File: src/rtl/envelope_bank_pkg.sv
// +----------------------------------------------------------------------+
// | sound_pkg : shared widths, NRx2 register struct, field extractor     |
// | Rev 1.0                                                              |
// +----------------------------------------------------------------------+
`default_nettype none

package sound_pkg;

  localparam int VOL_W_DEF    = 4;
  localparam int PERIOD_W_DEF = 3;

  typedef struct packed {
    logic [VOL_W_DEF-1:0]    init_vol;
    logic                    increase;
    logic [PERIOD_W_DEF-1:0] period;
  } env_reg_t;

  // Width-generic field extraction; callers cast the result to the field width.
  function automatic logic [31:0] env_field(input logic [63:0] r, input int lsb, input int width);
    logic [63:0] m;
    m = (r >> lsb) & ~({64{1'b1}} << width);
    return m[31:0];
  endfunction

endpackage

`default_nettype wire

File: src/rtl/envelope_bank_if.sv
// +----------------------------------------------------------------------+
// | envelope_bank_if : register-file / mixer side bundle of the bank     |
// | Rev 1.0                                                              |
// +----------------------------------------------------------------------+
`default_nettype none

interface envelope_bank_if #(
  parameter int N_CH     = 3,
  parameter int VOL_W    = 4,
  parameter int PERIOD_W = 3
);
  localparam int REG_W = VOL_W + 1 + PERIOD_W;

  logic                    tick_64;
  logic [N_CH-1:0]         trigger;
  logic [N_CH*REG_W-1:0]   nrx2;
  logic [N_CH*VOL_W-1:0]   volume;
  logic [N_CH-1:0]         active;
  logic [N_CH-1:0]         dac_on;

  modport master (
    output tick_64, trigger, nrx2,
    input  volume, active, dac_on
  );

  modport slave (
    input  tick_64, trigger, nrx2,
    output volume, active, dac_on
  );
endinterface

`default_nettype wire

File: src/rtl/envelope_bank_channel.sv
// +----------------------------------------------------------------------+
// | envelope_channel : one NRx2 volume envelope (ENVELOPE_RELOAD_ON_WRITE_EN) |
// | Rev 1.0                                                              |
// +----------------------------------------------------------------------+
`default_nettype none

module envelope_channel
  import sound_pkg::*;
#(
  parameter int VOL_W    = VOL_W_DEF,
  parameter int PERIOD_W = PERIOD_W_DEF
) (
  input  wire logic                      clk,
  input  wire logic                      rst,
  input  wire logic                      i_tick,
  input  wire logic                      i_trig,
  input  wire logic [VOL_W+PERIOD_W:0]   i_nrx2,
  output logic      [VOL_W-1:0]          o_volume,
  output logic                           o_active
);

  localparam logic [VOL_W:0]    c_vone = 1;
  localparam logic [PERIOD_W-1:0] c_tone = 1;

  logic [VOL_W-1:0]    r_vol;
  logic [PERIOD_W-1:0] r_timer;
  logic [PERIOD_W-1:0] r_period_l;
  logic                r_inc_l;
  logic                r_run;

  logic [VOL_W-1:0]    w_init;
  logic                w_inc;
  logic [PERIOD_W-1:0] w_per;
  logic [VOL_W:0]      w_up;
  logic [VOL_W:0]      w_dn;
  logic                w_trig;

  assign w_init = VOL_W'(env_field(64'(i_nrx2), PERIOD_W + 1, VOL_W));
  assign w_inc  = i_nrx2[PERIOD_W];
  assign w_per  = PERIOD_W'(env_field(64'(i_nrx2), 0, PERIOD_W));

  // The extra MSB flags overflow past max (up) or borrow below zero (down).
  assign w_up = {1'b0, r_vol} + c_vone;
  assign w_dn = {1'b0, r_vol} - c_vone;

`ifdef ENVELOPE_RELOAD_ON_WRITE_EN
  logic [VOL_W+PERIOD_W:0] r_prev;
  logic                    r_seen;

  // r_seen masks the first cycle after reset, when no prior value exists.
  always_ff @(posedge clk or posedge rst) begin
    if (rst) begin
      r_prev <= '0;
      r_seen <= 1'b0;
    end else begin
      r_prev <= i_nrx2;
      r_seen <= 1'b1;
    end
  end

  assign w_trig = i_trig | (r_seen & (r_prev != i_nrx2));
`else
  assign w_trig = i_trig;
`endif

  always_ff @(posedge clk or posedge rst) begin
    if (rst) begin
      r_vol      <= '0;
      r_timer    <= '0;
      r_period_l <= '0;
      r_inc_l    <= 1'b0;
      r_run      <= 1'b0;
    end else if (w_trig) begin
      r_vol      <= w_init;
      r_timer    <= w_per;
      r_period_l <= w_per;
      r_inc_l    <= w_inc;
      r_run      <= (w_per != '0);
    end else if (i_tick && r_run) begin
      if (r_timer > c_tone) begin
        r_timer <= r_timer - c_tone;
      end else begin
        r_timer <= r_period_l;
        if (r_inc_l) begin
          if (w_up[VOL_W]) r_run <= 1'b0;
          else             r_vol <= w_up[VOL_W-1:0];
        end else begin
          if (w_dn[VOL_W]) r_run <= 1'b0;
          else             r_vol <= w_dn[VOL_W-1:0];
        end
      end
    end
  end

  assign o_volume = r_vol;
  assign o_active = r_run;

endmodule

`default_nettype wire

File: src/rtl/envelope_bank.sv
// +----------------------------------------------------------------------+
// | envelope_bank : N_CH envelope channels (ENVELOPE_RELOAD_ON_WRITE_EN) |
// | Rev 1.0                                                              |
// +----------------------------------------------------------------------+
`default_nettype none

module envelope_bank
  import sound_pkg::*;
#(
  parameter int N_CH     = 3,
  parameter int VOL_W    = VOL_W_DEF,
  parameter int PERIOD_W = PERIOD_W_DEF
) (
  input  wire logic      clock,
  input  wire logic      reset,
  envelope_bank_if.slave bus
);

  localparam int REG_W = VOL_W + 1 + PERIOD_W;

  logic [N_CH*VOL_W-1:0] w_volume;
  logic [N_CH-1:0]       w_active;
  logic [N_CH-1:0]       w_dac_on;

  for (genvar g = 0; g < N_CH; g++) begin : g_ch
    envelope_channel #(
      .VOL_W    (VOL_W),
      .PERIOD_W (PERIOD_W)
    ) u_ch (
      .clk      (clock),
      .rst      (reset),
      .i_tick   (bus.tick_64),
      .i_trig   (bus.trigger[g]),
      .i_nrx2   (bus.nrx2[g*REG_W +: REG_W]),
      .o_volume (w_volume[g*VOL_W +: VOL_W]),
      .o_active (w_active[g])
    );

    // DAC powers up whenever init_vol or the increase bit is nonzero.
    assign w_dac_on[g] = |bus.nrx2[g*REG_W + PERIOD_W +: VOL_W + 1];
  end

  assign bus.volume = w_volume;
  assign bus.active = w_active;
  assign bus.dac_on = w_dac_on;

endmodule

`default_nettype wire

File: src/flat_wrapper.sv
// flat-port wrapper written by rule: the top's interface ports become plain ports
module envelope_bank_flat import sound_pkg::*;
#(
  parameter int N_CH     = 3,
  parameter int VOL_W    = VOL_W_DEF,
  parameter int PERIOD_W = PERIOD_W_DEF
)
  (clock, reset, bus_tick_64, bus_trigger, bus_nrx2, bus_volume, bus_active, bus_dac_on);
  envelope_bank_if #(.N_CH(N_CH), .VOL_W(VOL_W), .PERIOD_W(PERIOD_W)) bus_i ();
  input  wire logic clock;
  input  wire logic reset;
  input wire logic [$bits(bus_i.tick_64)-1:0] bus_tick_64;
  input wire logic [$bits(bus_i.trigger)-1:0] bus_trigger;
  input wire logic [$bits(bus_i.nrx2)-1:0] bus_nrx2;
  output wire logic [$bits(bus_i.volume)-1:0] bus_volume;
  output wire logic [$bits(bus_i.active)-1:0] bus_active;
  output wire logic [$bits(bus_i.dac_on)-1:0] bus_dac_on;
  assign bus_i.tick_64 = bus_tick_64;
  assign bus_i.trigger = bus_trigger;
  assign bus_i.nrx2 = bus_nrx2;
  assign bus_volume = bus_i.volume;
  assign bus_active = bus_i.active;
  assign bus_dac_on = bus_i.dac_on;
  envelope_bank #(.N_CH(N_CH), .VOL_W(VOL_W), .PERIOD_W(PERIOD_W)) u_core (.clock(clock), .reset(reset), .bus(bus_i));
endmodule
File: config.mk
export PLATFORM = asap7
export DESIGN_NAME = envelope_bank_flat
export DESIGN_NICKNAME = d
export VERILOG_FILES = /design/src/rtl/envelope_bank_pkg.sv /design/src/rtl/envelope_bank_if.sv /design/src/rtl/envelope_bank_channel.sv /design/src/rtl/envelope_bank.sv /design/src/flat_wrapper.sv
export SDC_FILE = /design/constraint.sdc
export NUM_CORES = 1
export LEC_CHECK = 0
export BUFFER_PORTS_ARGS = -buffer_cell BUFx2_ASAP7_75t_R
export CORE_ASPECT_RATIO = 0.9
export CORE_MARGIN = 0.5
export CORE_UTILIZATION = 40
export CORNER = TC
export DETAILED_ROUTE_END_ITERATION = 10
export PLACE_DENSITY = 0.64
export SYNTH_ARGS = -nofsm -noshare
export SYNTH_HDL_FRONTEND = slang
export SYNTH_SLANG_ARGS = --single-unit
File: constraint.sdc
# times in ps, capacitances in fF
create_clock -name clock -period 273 [get_ports clock]
set_input_delay 0 -clock clock [delete_from_list [all_inputs] [get_ports clock]]
set_output_delay 0 -clock clock [all_outputs]
set_load 0.5 [all_outputs]
# After elaboration in Yosys (flattened, before gate mapping)

Index checks and enable logic that the tools add are counted.

Bits in registers: 36
Word-level logic and storage cells: 105
Output and inout bits: 18

Mux-type cells: 45
Equality and inequality tests: 12
Reduce and logical (&&, ||, !) cells: 21
Magnitude comparators: 3
$add $sub $neg: 9

Operator list:

| operator                                                                         | number |
|---|---|
| 4-bit 2-to-1 mux                                                                 | 18 |
| 3-bit 2-to-1 mux                                                                 | 9 |
| 4-bit AND reduction                                                              | 6 |
| 1-bit 2-to-1 mux                                                                 | 18 |
| 3-bit inequality test (second input constant)                                    | 6 |
| 3-bit nonzero test                                                               | 6 |
| 4-bit by 1-bit adder with 5-bit output (second input constant)                   | 3 |
| 5-bit OR reduction                                                               | 3 |
| 4-bit by 1-bit subtractor with 5-bit output (second input constant)              | 3 |
| 3-bit by 1-bit greater-than comparator with 1-bit output (second input constant) | 3 |
| 3-bit by 2-bit inequality test with 1-bit output (second input constant)         | 3 |
| 3-bit by 1-bit subtractor with 3-bit output (second input constant)              | 3 |
| 2-bit inequality test (second input constant)                                    | 3 |
| 2-bit nonzero test                                                               | 3 |
| 1-bit logical AND                                                                | 3 |

# Logic depth before layout (Yosys ltp)

Gate-level depths: netlist of run 1.

Depth in word-level cells: 6
Depth in mapped cells: 6
Depth with buffers taken out: 4

# By module

From an unflattened synthesis of run 1, not the netlist that was laid out.

Cell total of the unflattened synthesis: 281
Area, all modules: 38.229 um^2

By module, submodules not included:

| module                                      | sequential area each (um^2) | cells an instance | area each (um^2) | instances |
|---|---|---|---|---|
| envelope_channel at u_core.g_ch[0].u_ch ... | 4.549                       | 92                | 12.495           | 2 |
| envelope_channel at u_core.g_ch[2].u_ch     | 4.549                       | 94                | 12.889           | 1 |
| envelope_bank                               | 0.000                       | 3                 | 0.350            | 1 |

# Worst setup path before layout of run 1

OpenSTA, ideal clock, no wires.

Path kind: reg-to-reg
Start: register u_core.g_ch[1].u_ch.r_timer[1]
End: register u_core.g_ch[1].u_ch.r_vol[0]
Path slack: 35.7 ps
Arrival: 228.8 ps
Stages on the path, launching flop included: 6
Setup time: 8.5 ps
Cells stage by stage: DFFASRHQNx1 -> NAND2x1 -> OR3x1 -> BUFx2 -> OR4x1 -> OA211x2

Longest elaborated chain between the ends: 3

RTL lines:

| item                                                     | RTL line                    | RTL |
|---|---|---|
| from (decl)                                              | envelope_bank_channel.sv:26 | `logic [PERIOD_W-1:0] r_timer;` |
| from (signal assigned)                                   | envelope_bank_channel.sv:75 | `r_timer <= w_per;` |
| from (signal assigned)                                   | envelope_bank_channel.sv:81 | `r_timer <= r_timer - c_tone;` |
| from (signal assigned)                                   | envelope_bank_channel.sv:83 | `r_timer <= r_period_l;` |
| 3-bit by 1-bit greater-than comparator with 1-bit output | envelope_bank_channel.sv:80 | `if (r_timer > c_tone) begin` |
| 2-bit inequality test (no line)                          | n/a                         |  |
| 4-bit AND reduction (no line)                            | n/a                         |  |
| to (signal assigned)                                     | envelope_bank_channel.sv:74 | `r_vol <= w_init;` |
| to (signal assigned)                                     | envelope_bank_channel.sv:86 | `else r_vol <= w_up[VOL_W-1:0];` |
| to (signal assigned)                                     | envelope_bank_channel.sv:89 | `else r_vol <= w_dn[VOL_W-1:0];` |
| to (decl)                                                | envelope_bank_channel.sv:25 | `logic [VOL_W-1:0] r_vol;` |

Every way passes these cells.
A chain may end at the register's enable or synchronous reset.

# Worst setup path in the final report of run 1

Start: register u_core.g_ch[0].u_ch.r_inc_l
End: register u_core.g_ch[0].u_ch.r_vol[1]

Longest elaborated chain between the ends: 4
Elaborated cells between the ends (all ways): 7
Classes of those cells: 2 x eq/ne; 4 x mux; 1 x reduce/logical

RTL lines:

| item                   | RTL line                    | RTL |
|---|---|---|
| from (decl)            | envelope_bank_channel.sv:28 | `logic r_inc_l;` |
| from (signal assigned) | envelope_bank_channel.sv:77 | `r_inc_l <= w_inc;` |
| 4-bit 2-to-1 mux       | envelope_bank_channel.sv:84 | `if (r_inc_l) begin` |
| 4-bit 2-to-1 mux       | envelope_bank_channel.sv:80 |  |
| 4-bit 2-to-1 mux       | envelope_bank_channel.sv:79 | `end else if (i_tick && r_run) begin` |
| 4-bit 2-to-1 mux       | envelope_bank_channel.sv:73 | `end else if (w_trig) begin` |
| to (signal assigned)   | envelope_bank_channel.sv:74 |  |
| to (signal assigned)   | envelope_bank_channel.sv:86 |  |
| to (signal assigned)   | envelope_bank_channel.sv:89 |  |
| to (decl)              | envelope_bank_channel.sv:25 |  |

Parallel ways exist; a longest one is shown, timed or not. The select of a mux whose other input is x is not followed.

==> results.ini, run 1 <==
[synthesis]
syn_inst = 268
yosys.area.top_type = DFFASRHQNx1
ys_ff_latch = 36
synth_ff_type = DFFASRHQNx1
yosysUniqueCellTypes = 39
synth_top_cell_area_share = 0.371
synth.avg_cell_area_sq_um = 0.137
async_flop_share = 1.00
synth.area.top_cells = DFFASRHQNx1 (37%), OA21x2 (4.7%), NAND2x1 (4.5%)
ys_seq_area_frac = 0.371
ys_warn_count = 1
synth_area_sq_um = 36.8

[sta]
finalCritPeriodShare = 0.957
fin_crit_ps = 261
finalSetupViolCount = 0
fin_skew_ps = 5.02
setup_tns_ps = 0
rsz0062_at_grt = no
report.final.slew_viol_count = 0
worst_slack_ps = 11.8
finalHoldViolCount = 0
relSlewSlack = 0.614
fmax_mhz = 3830
worst_slew_pin_slew_ps = 124

[worst_setup_path]
path_cells = AND4x1 > AO32x1 > OR3x1 > AO31x2 > BUFx2
worst-path-max-fanout = 7
start_kind = flip-flop
r2r_slack_ps = 12
slowest_delay_ps = 88
cp-end-kind = flip-flop
worst_ep_required_time_ps = 315
worst_path_max_delay_cell = DFFASRHQNx1
critPathKind = reg2reg
arrival_ps = 304

[power]
comb_power_share = 0.381
p_per_area_nw_per_um2 = 8860
switching_share = 0.354
p_leak_nw = 32.9
p_int_w = 0.000280
switching_power_w = 0.000154
clkPwrFrac = 0.221
seqPwrFrac = 0.398
vdd_drop_max_v = 0.00232

[clock_network]
ctsHtreeMaxLevel = 2
clk_path_buf_depth = 2
root_buffer = BUFx2
cts_made_buffers = 5
clock_latency_ps = 54
post_cts_resized = 0
cts.sinks = 36
cts_tree = done
path_clk_slew_ps = 38

[routing]
dr.first_iter.drc_count = 66
vias = 3075
ant_nets = 0
firstDrtPassIters = 4
wl_m2_microns = 306
drc = 0
vias_per_cell = 6.29
wirelength_microns = 738
wl_per_cell_microns = 1.51
wl_m3_microns = 359
wl_m4_microns = 49

[global_routing]
grt_max_degree = 37
grt_pass1_vias = 2870
grt_first_pass_wirelength_mm = 1.26
overflow = 0
grtUsageTotal = 0.0857

[worst_hold_path]
worstHoldPathType = in2reg

[floorplan]
die_h_microns = 10.1
die_area_sq_um = 112
core_area_sq_um = 89.5
io_pins = 48
start_util = 0.411
row_count = 33
dieWidth_microns = 11.1

[placed_design]
placed_cells = 409
io_buffers = 47
place_hpwl_microns = 519
dp_slack_ps = 26.3
place.gp.congestion = 0.527

[flow_run]
drv_cap = 0

[cells_and_area]
stdcell_count = 489
fin_nets = 452
area_delta_synth_final_pct = 32.9
drive_gt1_frac = 0.482
antennaDiodeCount = 0

[run_status]
outcome = completed

through the flow:
step	cell area (sq um)	total power, W	hold slack (ps)	utilization
floorplan	38.3	0.000293	9.94	-
global placement	43.0	0.000321	28.3	0.480
detailed placement	43.0	0.000322	28.5	0.480
CTS	48.9	0.000434	0.174	0.546
global route	48.9	0.000450	0.393	0.547
finish	48.9	0.000434	1.20	0.547
cell usage in the layout, fill, tap and decap left out, types with 7 or more instances in the layout:
| cell type | synthesis | final |
|---|---|---|
| AND2x2 | 12 | 12 |
| AND3x1 | 9 | 9 |
| AND4x1 | 14 | 14 |
| AO21x1 | 15 | 15 |
| BUFx2 | 12 | 124 |
| BUFx3 | 2 | 12 |
| DFFASRHQNx1 | 36 | 36 |
| INVx1 | 35 | 35 |
| NAND2x1 | 19 | 19 |
| NOR2x1 | 10 | 10 |
| OA211x2 | 9 | 9 |
| OA21x2 | 17 | 17 |
| OR3x1 | 11 | 11 |
| OR4x1 | 7 | 7 |
| TIEHIx1 | 1 | 36 |
| XNOR2x2 | 8 | 8 |
critical path, delay by kind of cell (launching register included):
| family | cells | cell delay [ps] |
|---|---|---|
| AOI/OAI and AO/OA | 2 | 73 |
| buffers and inverters | 1 | 17 |
| DFF | 1 | 88 |
| and+or+nand+nor | 2 | 70 |
area by class of cell:
type                            instances  area (sq um)
Fill cell                             491          40.5
Multi-Input combinational cell        175          19.7
Sequential cell                        36          13.6
Timing Repair Buffer                  131          9.72
Tap cell                               66          1.92
Inverter                               37          1.69
Tie cell                               36          1.57
Clock buffer                            6         0.569
Clock inverter                          2         0.160
final timing paths:
kind	cells past startpoint	endpoint	startpoint
setup / recovery	5	u_core.g_ch[0].u_ch.o_volume[1]$_DFFE_PP0P_	u_core.g_ch[0].u_ch.r_inc_l$_DFFE_PP0P_
min in group asynchronous	5	u_core.g_ch[1].u_ch.o_active$_DFFE_PP0P_	reset
max in group asynchronous	5	u_core.g_ch[0].u_ch.o_volume[0]$_DFFE_PP0P_	reset
hold / removal	4	u_core.g_ch[1].u_ch.o_active$_DFFE_PP0P_	bus_nrx2[10]
setup reg to reg	5	u_core.g_ch[0].u_ch.o_volume[1]$_DFFE_PP0P_	u_core.g_ch[0].u_ch.r_inc_l$_DFFE_PP0P_
hold reg to reg	2	u_core.g_ch[2].u_ch.r_period_l[0]$_DFFE_PP0P_	u_core.g_ch[2].u_ch.r_period_l[0]$_DFFE_PP0P_
kinds of logic (layout without fill, tap and decap cells):
logic type / after synthesis / after routing / share of synthesized area
AND/OR/NAND/NOR: 97 / 97 / 0.255
XOR/XNOR: 10 / 10 / 0.0436
other: 1 / 36 / 0.00119
flip-flops: 36 / 36 / 0.371
buffers and inverters: 56 / 176 / 0.0943
AO/OA/AOI/OAI: 68 / 68 / 0.235
synth_stat cells, types with 3 or more instances:
cell type    count
BUFx6f           5
XNOR2x2          8
OR2x2            5
OR3x1           11
AO31x2           3
OR5x1            4
DFFASRHQNx1     36
BUFx2           12
AND4x1          14
OAI21x1          4
OR4x1            7
INVx1           35
AO21x1          15
AOI211x1         4
NAND2x1         19
OA211x2          9
AND2x2          12
OA21x2          17
AND3x1           9
AOI221x1         4
NOR2x1          10
power by group through the flow:
stage | registers (W) | clock network, W | logic (W)
2_1_floorplan | 0.000173 | 0 | 0.000119
3_3_place_gp | 0.000177 | 0 | 0.000144
3_5_place_dp | 0.000177 | 0 | 0.000145
4_1_cts | 0.000173 | 0.0000964 | 0.000165
5_1_grt | 0.000174 | 0.000101 | 0.000174
6_report | 0.000173 | 0.0000957 | 0.000165
state kept, by name, summed over array words and instances, names as in the netlist:
signal                       cells
u_core.g_ch.u_ch.o_volume       12
u_core.g_ch.u_ch.r_timer         9
u_core.g_ch.u_ch.o_active        3
u_core.g_ch.u_ch.r_inc_l         3
u_core.g_ch.u_ch.r_period_l      9
metal layers:
| metal | track usage | up-vias | share of wire |
|---|---|---|---|
| M7 | 0 | - | 0 |
| M1 | - | 1213 | - |
| M3 | 0.169 | 158 | 0.49 |
| M6 | 0 | 0 | 0 |
| M2 | 0.205 | 1663 | 0.41 |
| M4 | 0.0227 | 41 | 0.066 |
| M5 | 0.0209 | 0 | 0.031 |
timing repair:
item                      4_1_cts  5_1_grt
setup buffers                   0        0
hold endpoints to repair       72        1
hold buffers                   71        1
Power figures use the tool's default switching activity.
==> run 2: changes to the inputs <==
CELL_PAD_IN_SITES_DETAIL_PLACEMENT = 0   (was default)
CELL_PAD_IN_SITES_GLOBAL_PLACEMENT = 1   (was default)
CORE_UTILIZATION = 45   (was 40)
HOLD_SLACK_MARGIN = 10.0   (was default)
PLACE_DENSITY = 0.83   (was 0.64)
==> run 2 against run 1 <==
  * Flip-flop and latch count is the same
  * Register-to-register slack lost 5 ps
  * Global-route usage grew 1.2 points
  * Highest routed layer unchanged
  * First-iteration DRC count shrank 9.1%
  * Cell count grew 2.0%
  * Largest cell class unchanged
==> results.ini, run 2 (synthesized netlist as in run 1, its figures left out) <==
[worst_setup_path]
start_kind = flip-flop
cp-end-kind = flip-flop
r2r_end = u_core.g_ch[0].u_ch.o_volume[0]$_DFFE_PP0P_
reg2reg_from = u_core.g_ch[0].u_ch.r_inc_l$_DFFE_PP0P_
critPathKind = reg2reg
rr_worst_depth = 5  ; unchanged
slowest_delay_ps = 89  ; about the same
critPathTopFamily = flip-flops
path_cells = AND4x1 > AO32x1 > OR4x1 > OA211x2 > BUFx2
worst-path-buf-inv = 1  ; unchanged
r2r_slack_ps = 6  ; -5 ps
worst_path_max_delay_cell = DFFASRHQNx1
worst-path-max-fanout = 7  ; unchanged
worst_ep_required_time_ps = 330  ; +14 ps
arrival_ps = 323  ; +20 ps

[power]
p_int_w = 0.000291  ; +4.0%
clkPwrFrac = 0.225  ; +0.004
switching_power_w = 0.000153  ; -0.70%
vdd_drop_max_v = 0.00258  ; +11%
p_per_area_nw_per_um2 = 8890  ; +0.36%
total_power_w = 0.000444  ; +2.3%
p_leak_nw = 33.9  ; +3.2%
switching_share = 0.344  ; -0.0104
comb_power_share = 0.383  ; +0.002
seqPwrFrac = 0.392  ; -0.006

[sta]
finalCritPeriodShare = 0.977  ; +0.0200
rsz0062_at_grt = no
relSlewSlack = 0.619  ; +0.00487
setup_tns_ps = 0  ; unchanged
fin_crit_ps = 267  ; +5.46 ps
report.final.slew_viol_count = 0  ; unchanged
finalHoldViolCount = 0  ; unchanged
finalSetupViolCount = 0  ; unchanged
worst_slew_pin_slew_ps = 122  ; -1.56 ps
fmax_mhz = 3750  ; -2.0%
fin_skew_ps = 4.65  ; -0.369 ps

[routing]
ant_nets = 0  ; unchanged
firstDrtPassIters = 3  ; -1
drc = 0  ; unchanged
vias = 3167  ; +3.0%
wl_per_cell_microns = 1.53  ; +1.6%
vias_per_cell = 6.35  ; +0.93%
wirelength_microns = 765  ; +3.7%
dr.first_iter.drc_count = 60  ; -9.1%

[floorplan]
start_util = 0.465  ; +0.0541
die_h_microns = 9.58  ; -5.1%
die_area_sq_um = 101  ; -10%
core_area_sq_um = 79.1  ; -12%
dieWidth_microns = 10.5  ; -5.2%
io_pins = 48  ; unchanged
row_count = 31  ; -6.1%

[cells_and_area]
area_delta_synth_final_pct = 35.5
fillers = 439  ; -11%
fin_nets = 466  ; +3.1%
stdcell_count = 499  ; +2.0%
final_cell_mix = BUFx2 (139), DFFASRHQNx1 (36), TIEHIx1 (36), INVx1 (35), NAND2x1 (19)
final_area_sq_um = 49.9  ; +1.9%
antennaDiodeCount = 0  ; unchanged
multi_input_comb_area_sq_um = 19.7  ; unchanged
largest_register_ffs = 12  ; unchanged
seqCellArea_sq_um = 13.6  ; unchanged
drive_gt1_frac = 0.499  ; +0.0166
layout.cells.most_common = BUFx2

[clock_network]
cts_tree = done
root_buffer = BUFx2
ctsHtreeMaxLevel = 2  ; unchanged
cts_made_buffers = 5  ; unchanged
cts.sinks = 36  ; unchanged
post_cts_resized = 0  ; unchanged
path_clk_slew_ps = 36  ; -2 ps
clock_latency_ps = 54  ; about the same
clk_path_buf_depth = 2  ; unchanged

[global_routing]
grtUsageTotal = 0.0975  ; +0.0118
grt_first_pass_wirelength_mm = 1.27  ; +1.0%
overflow = 0  ; unchanged
grt_max_degree = 37  ; unchanged
grt_pass1_vias = 2956  ; +3.0%

[worst_hold_path]
min_path_cells = 5  ; +1
min_to = u_core.g_ch[2].u_ch.r_timer[2]$_DFFE_PP0P_
hp-start = bus_nrx2[18]
worstHoldPathType = in2reg

[placed_design]
place.gp.congestion = 0.541  ; +2.6%
io_buffers = 47  ; unchanged
place_hpwl_microns = 503  ; -3.0%
dpl_cell_area_sq_um = 42.7  ; -0.68%
placed_cells = 403  ; -1.5%

[flow_run]
drv_cap = 0  ; unchanged

[run_status]
outcome = completed

[run 2: changes by cell type in the layout (fill, tap and decap cells not counted), sizes merged]
cell  before  now
INV       39   38
BUF      137  152
[run 2: timing repair]
| item | CTS | global route |
|---|---|---|
| hold endpoints to repair | 72 | 1 |
| setup buffers | 0 | 1 |
| setup endpoints to repair | 0 | 1 |
| hold buffers | 86 | 1 |
[run 2: final cells by class]
cell class	instances	share of cell area
multi-input combinational	175	0.394
sequential	36	0.274
timing repair buffer	145	0.215
tap	62	0.0362
inverter	37	0.0339
tie	36	0.0316
clock buffer	7	0.0143
clock inverter	1	0.00146
[run 2: power by group through the flow]
stage | Sequential [W] | Combinational, W | Clock (W)
finish | 0.000174 | 0.000170 | 0.000100
global placement | 0.000178 | 0.000141 | 0
CTS | 0.000174 | 0.000168 | 0.000101
global route | 0.000175 | 0.000178 | 0.000105
detailed placement | 0.000178 | 0.000142 | 0
floorplan | 0.000173 | 0.000119 | 0
[run 2: tightest hold or removal path, delay by kind of cell]
kind / cells / cell delay (ps)
AND/OR/NAND/NOR: 1 / 18
AO/OA/AOI/OAI: 1 / 17
buffers and inverters: 3 / 50
[run 2: layer usage]
layer / global-route usage / routed length (microns) / part of all wire
M7: 0 / 0 / 0
M6: 0 / 0 / 0
M4: 0.0246 / 61 / 0.080
M5: 0.0380 / 34 / 0.044
M3: 0.192 / 382 / 0.50
M2: 0.222 / 287 / 0.38
[run 2: worst max-delay path by stage]
stage	endpoint	slack (ps)	cells past startpoint	from
finish	u_core.g_ch[0].u_ch.o_volume[0]$_DFFE_PP0P_	6	5	u_core.g_ch[0].u_ch.r_inc_l$_DFFE_PP0P_
global route	u_core.g_ch[0].u_ch.o_volume[0]$_DFFE_PP0P_	0.2	5	u_core.g_ch[0].u_ch.r_inc_l$_DFFE_PP0P_
CTS	u_core.g_ch[0].u_ch.o_volume[0]$_DFFE_PP0P_	6	5	u_core.g_ch[0].u_ch.r_inc_l$_DFFE_PP0P_
detailed placement	u_core.g_ch[0].u_ch.o_volume[0]$_DFFE_PP0P_	25	4	u_core.g_ch[0].u_ch.r_inc_l$_DFFE_PP0P_
global placement	u_core.g_ch[0].u_ch.o_volume[0]$_DFFE_PP0P_	28	4	u_core.g_ch[0].u_ch.r_inc_l$_DFFE_PP0P_
floorplan	u_core.g_ch[1].u_ch.o_volume[0]$_DFFE_PP0P_	36	5	u_core.g_ch[1].u_ch.r_timer[1]$_DFFE_PP0P_
[run 2: stage by stage]
| step | hold WS, ps | setup WS (ps) | util |
|---|---|---|---|
| final | 11.9 | 6.34 | 0.631 |
| after global routing | 10.0 | 0.226 | 0.631 |
| after CTS | 10.5 | 6.37 | 0.629 |
| after detailed placement | 28.5 | 25.4 | 0.540 |
| after global placement | 28.3 | 28.0 | 0.540 |
| after floorplan | 9.94 | 35.7 | - |
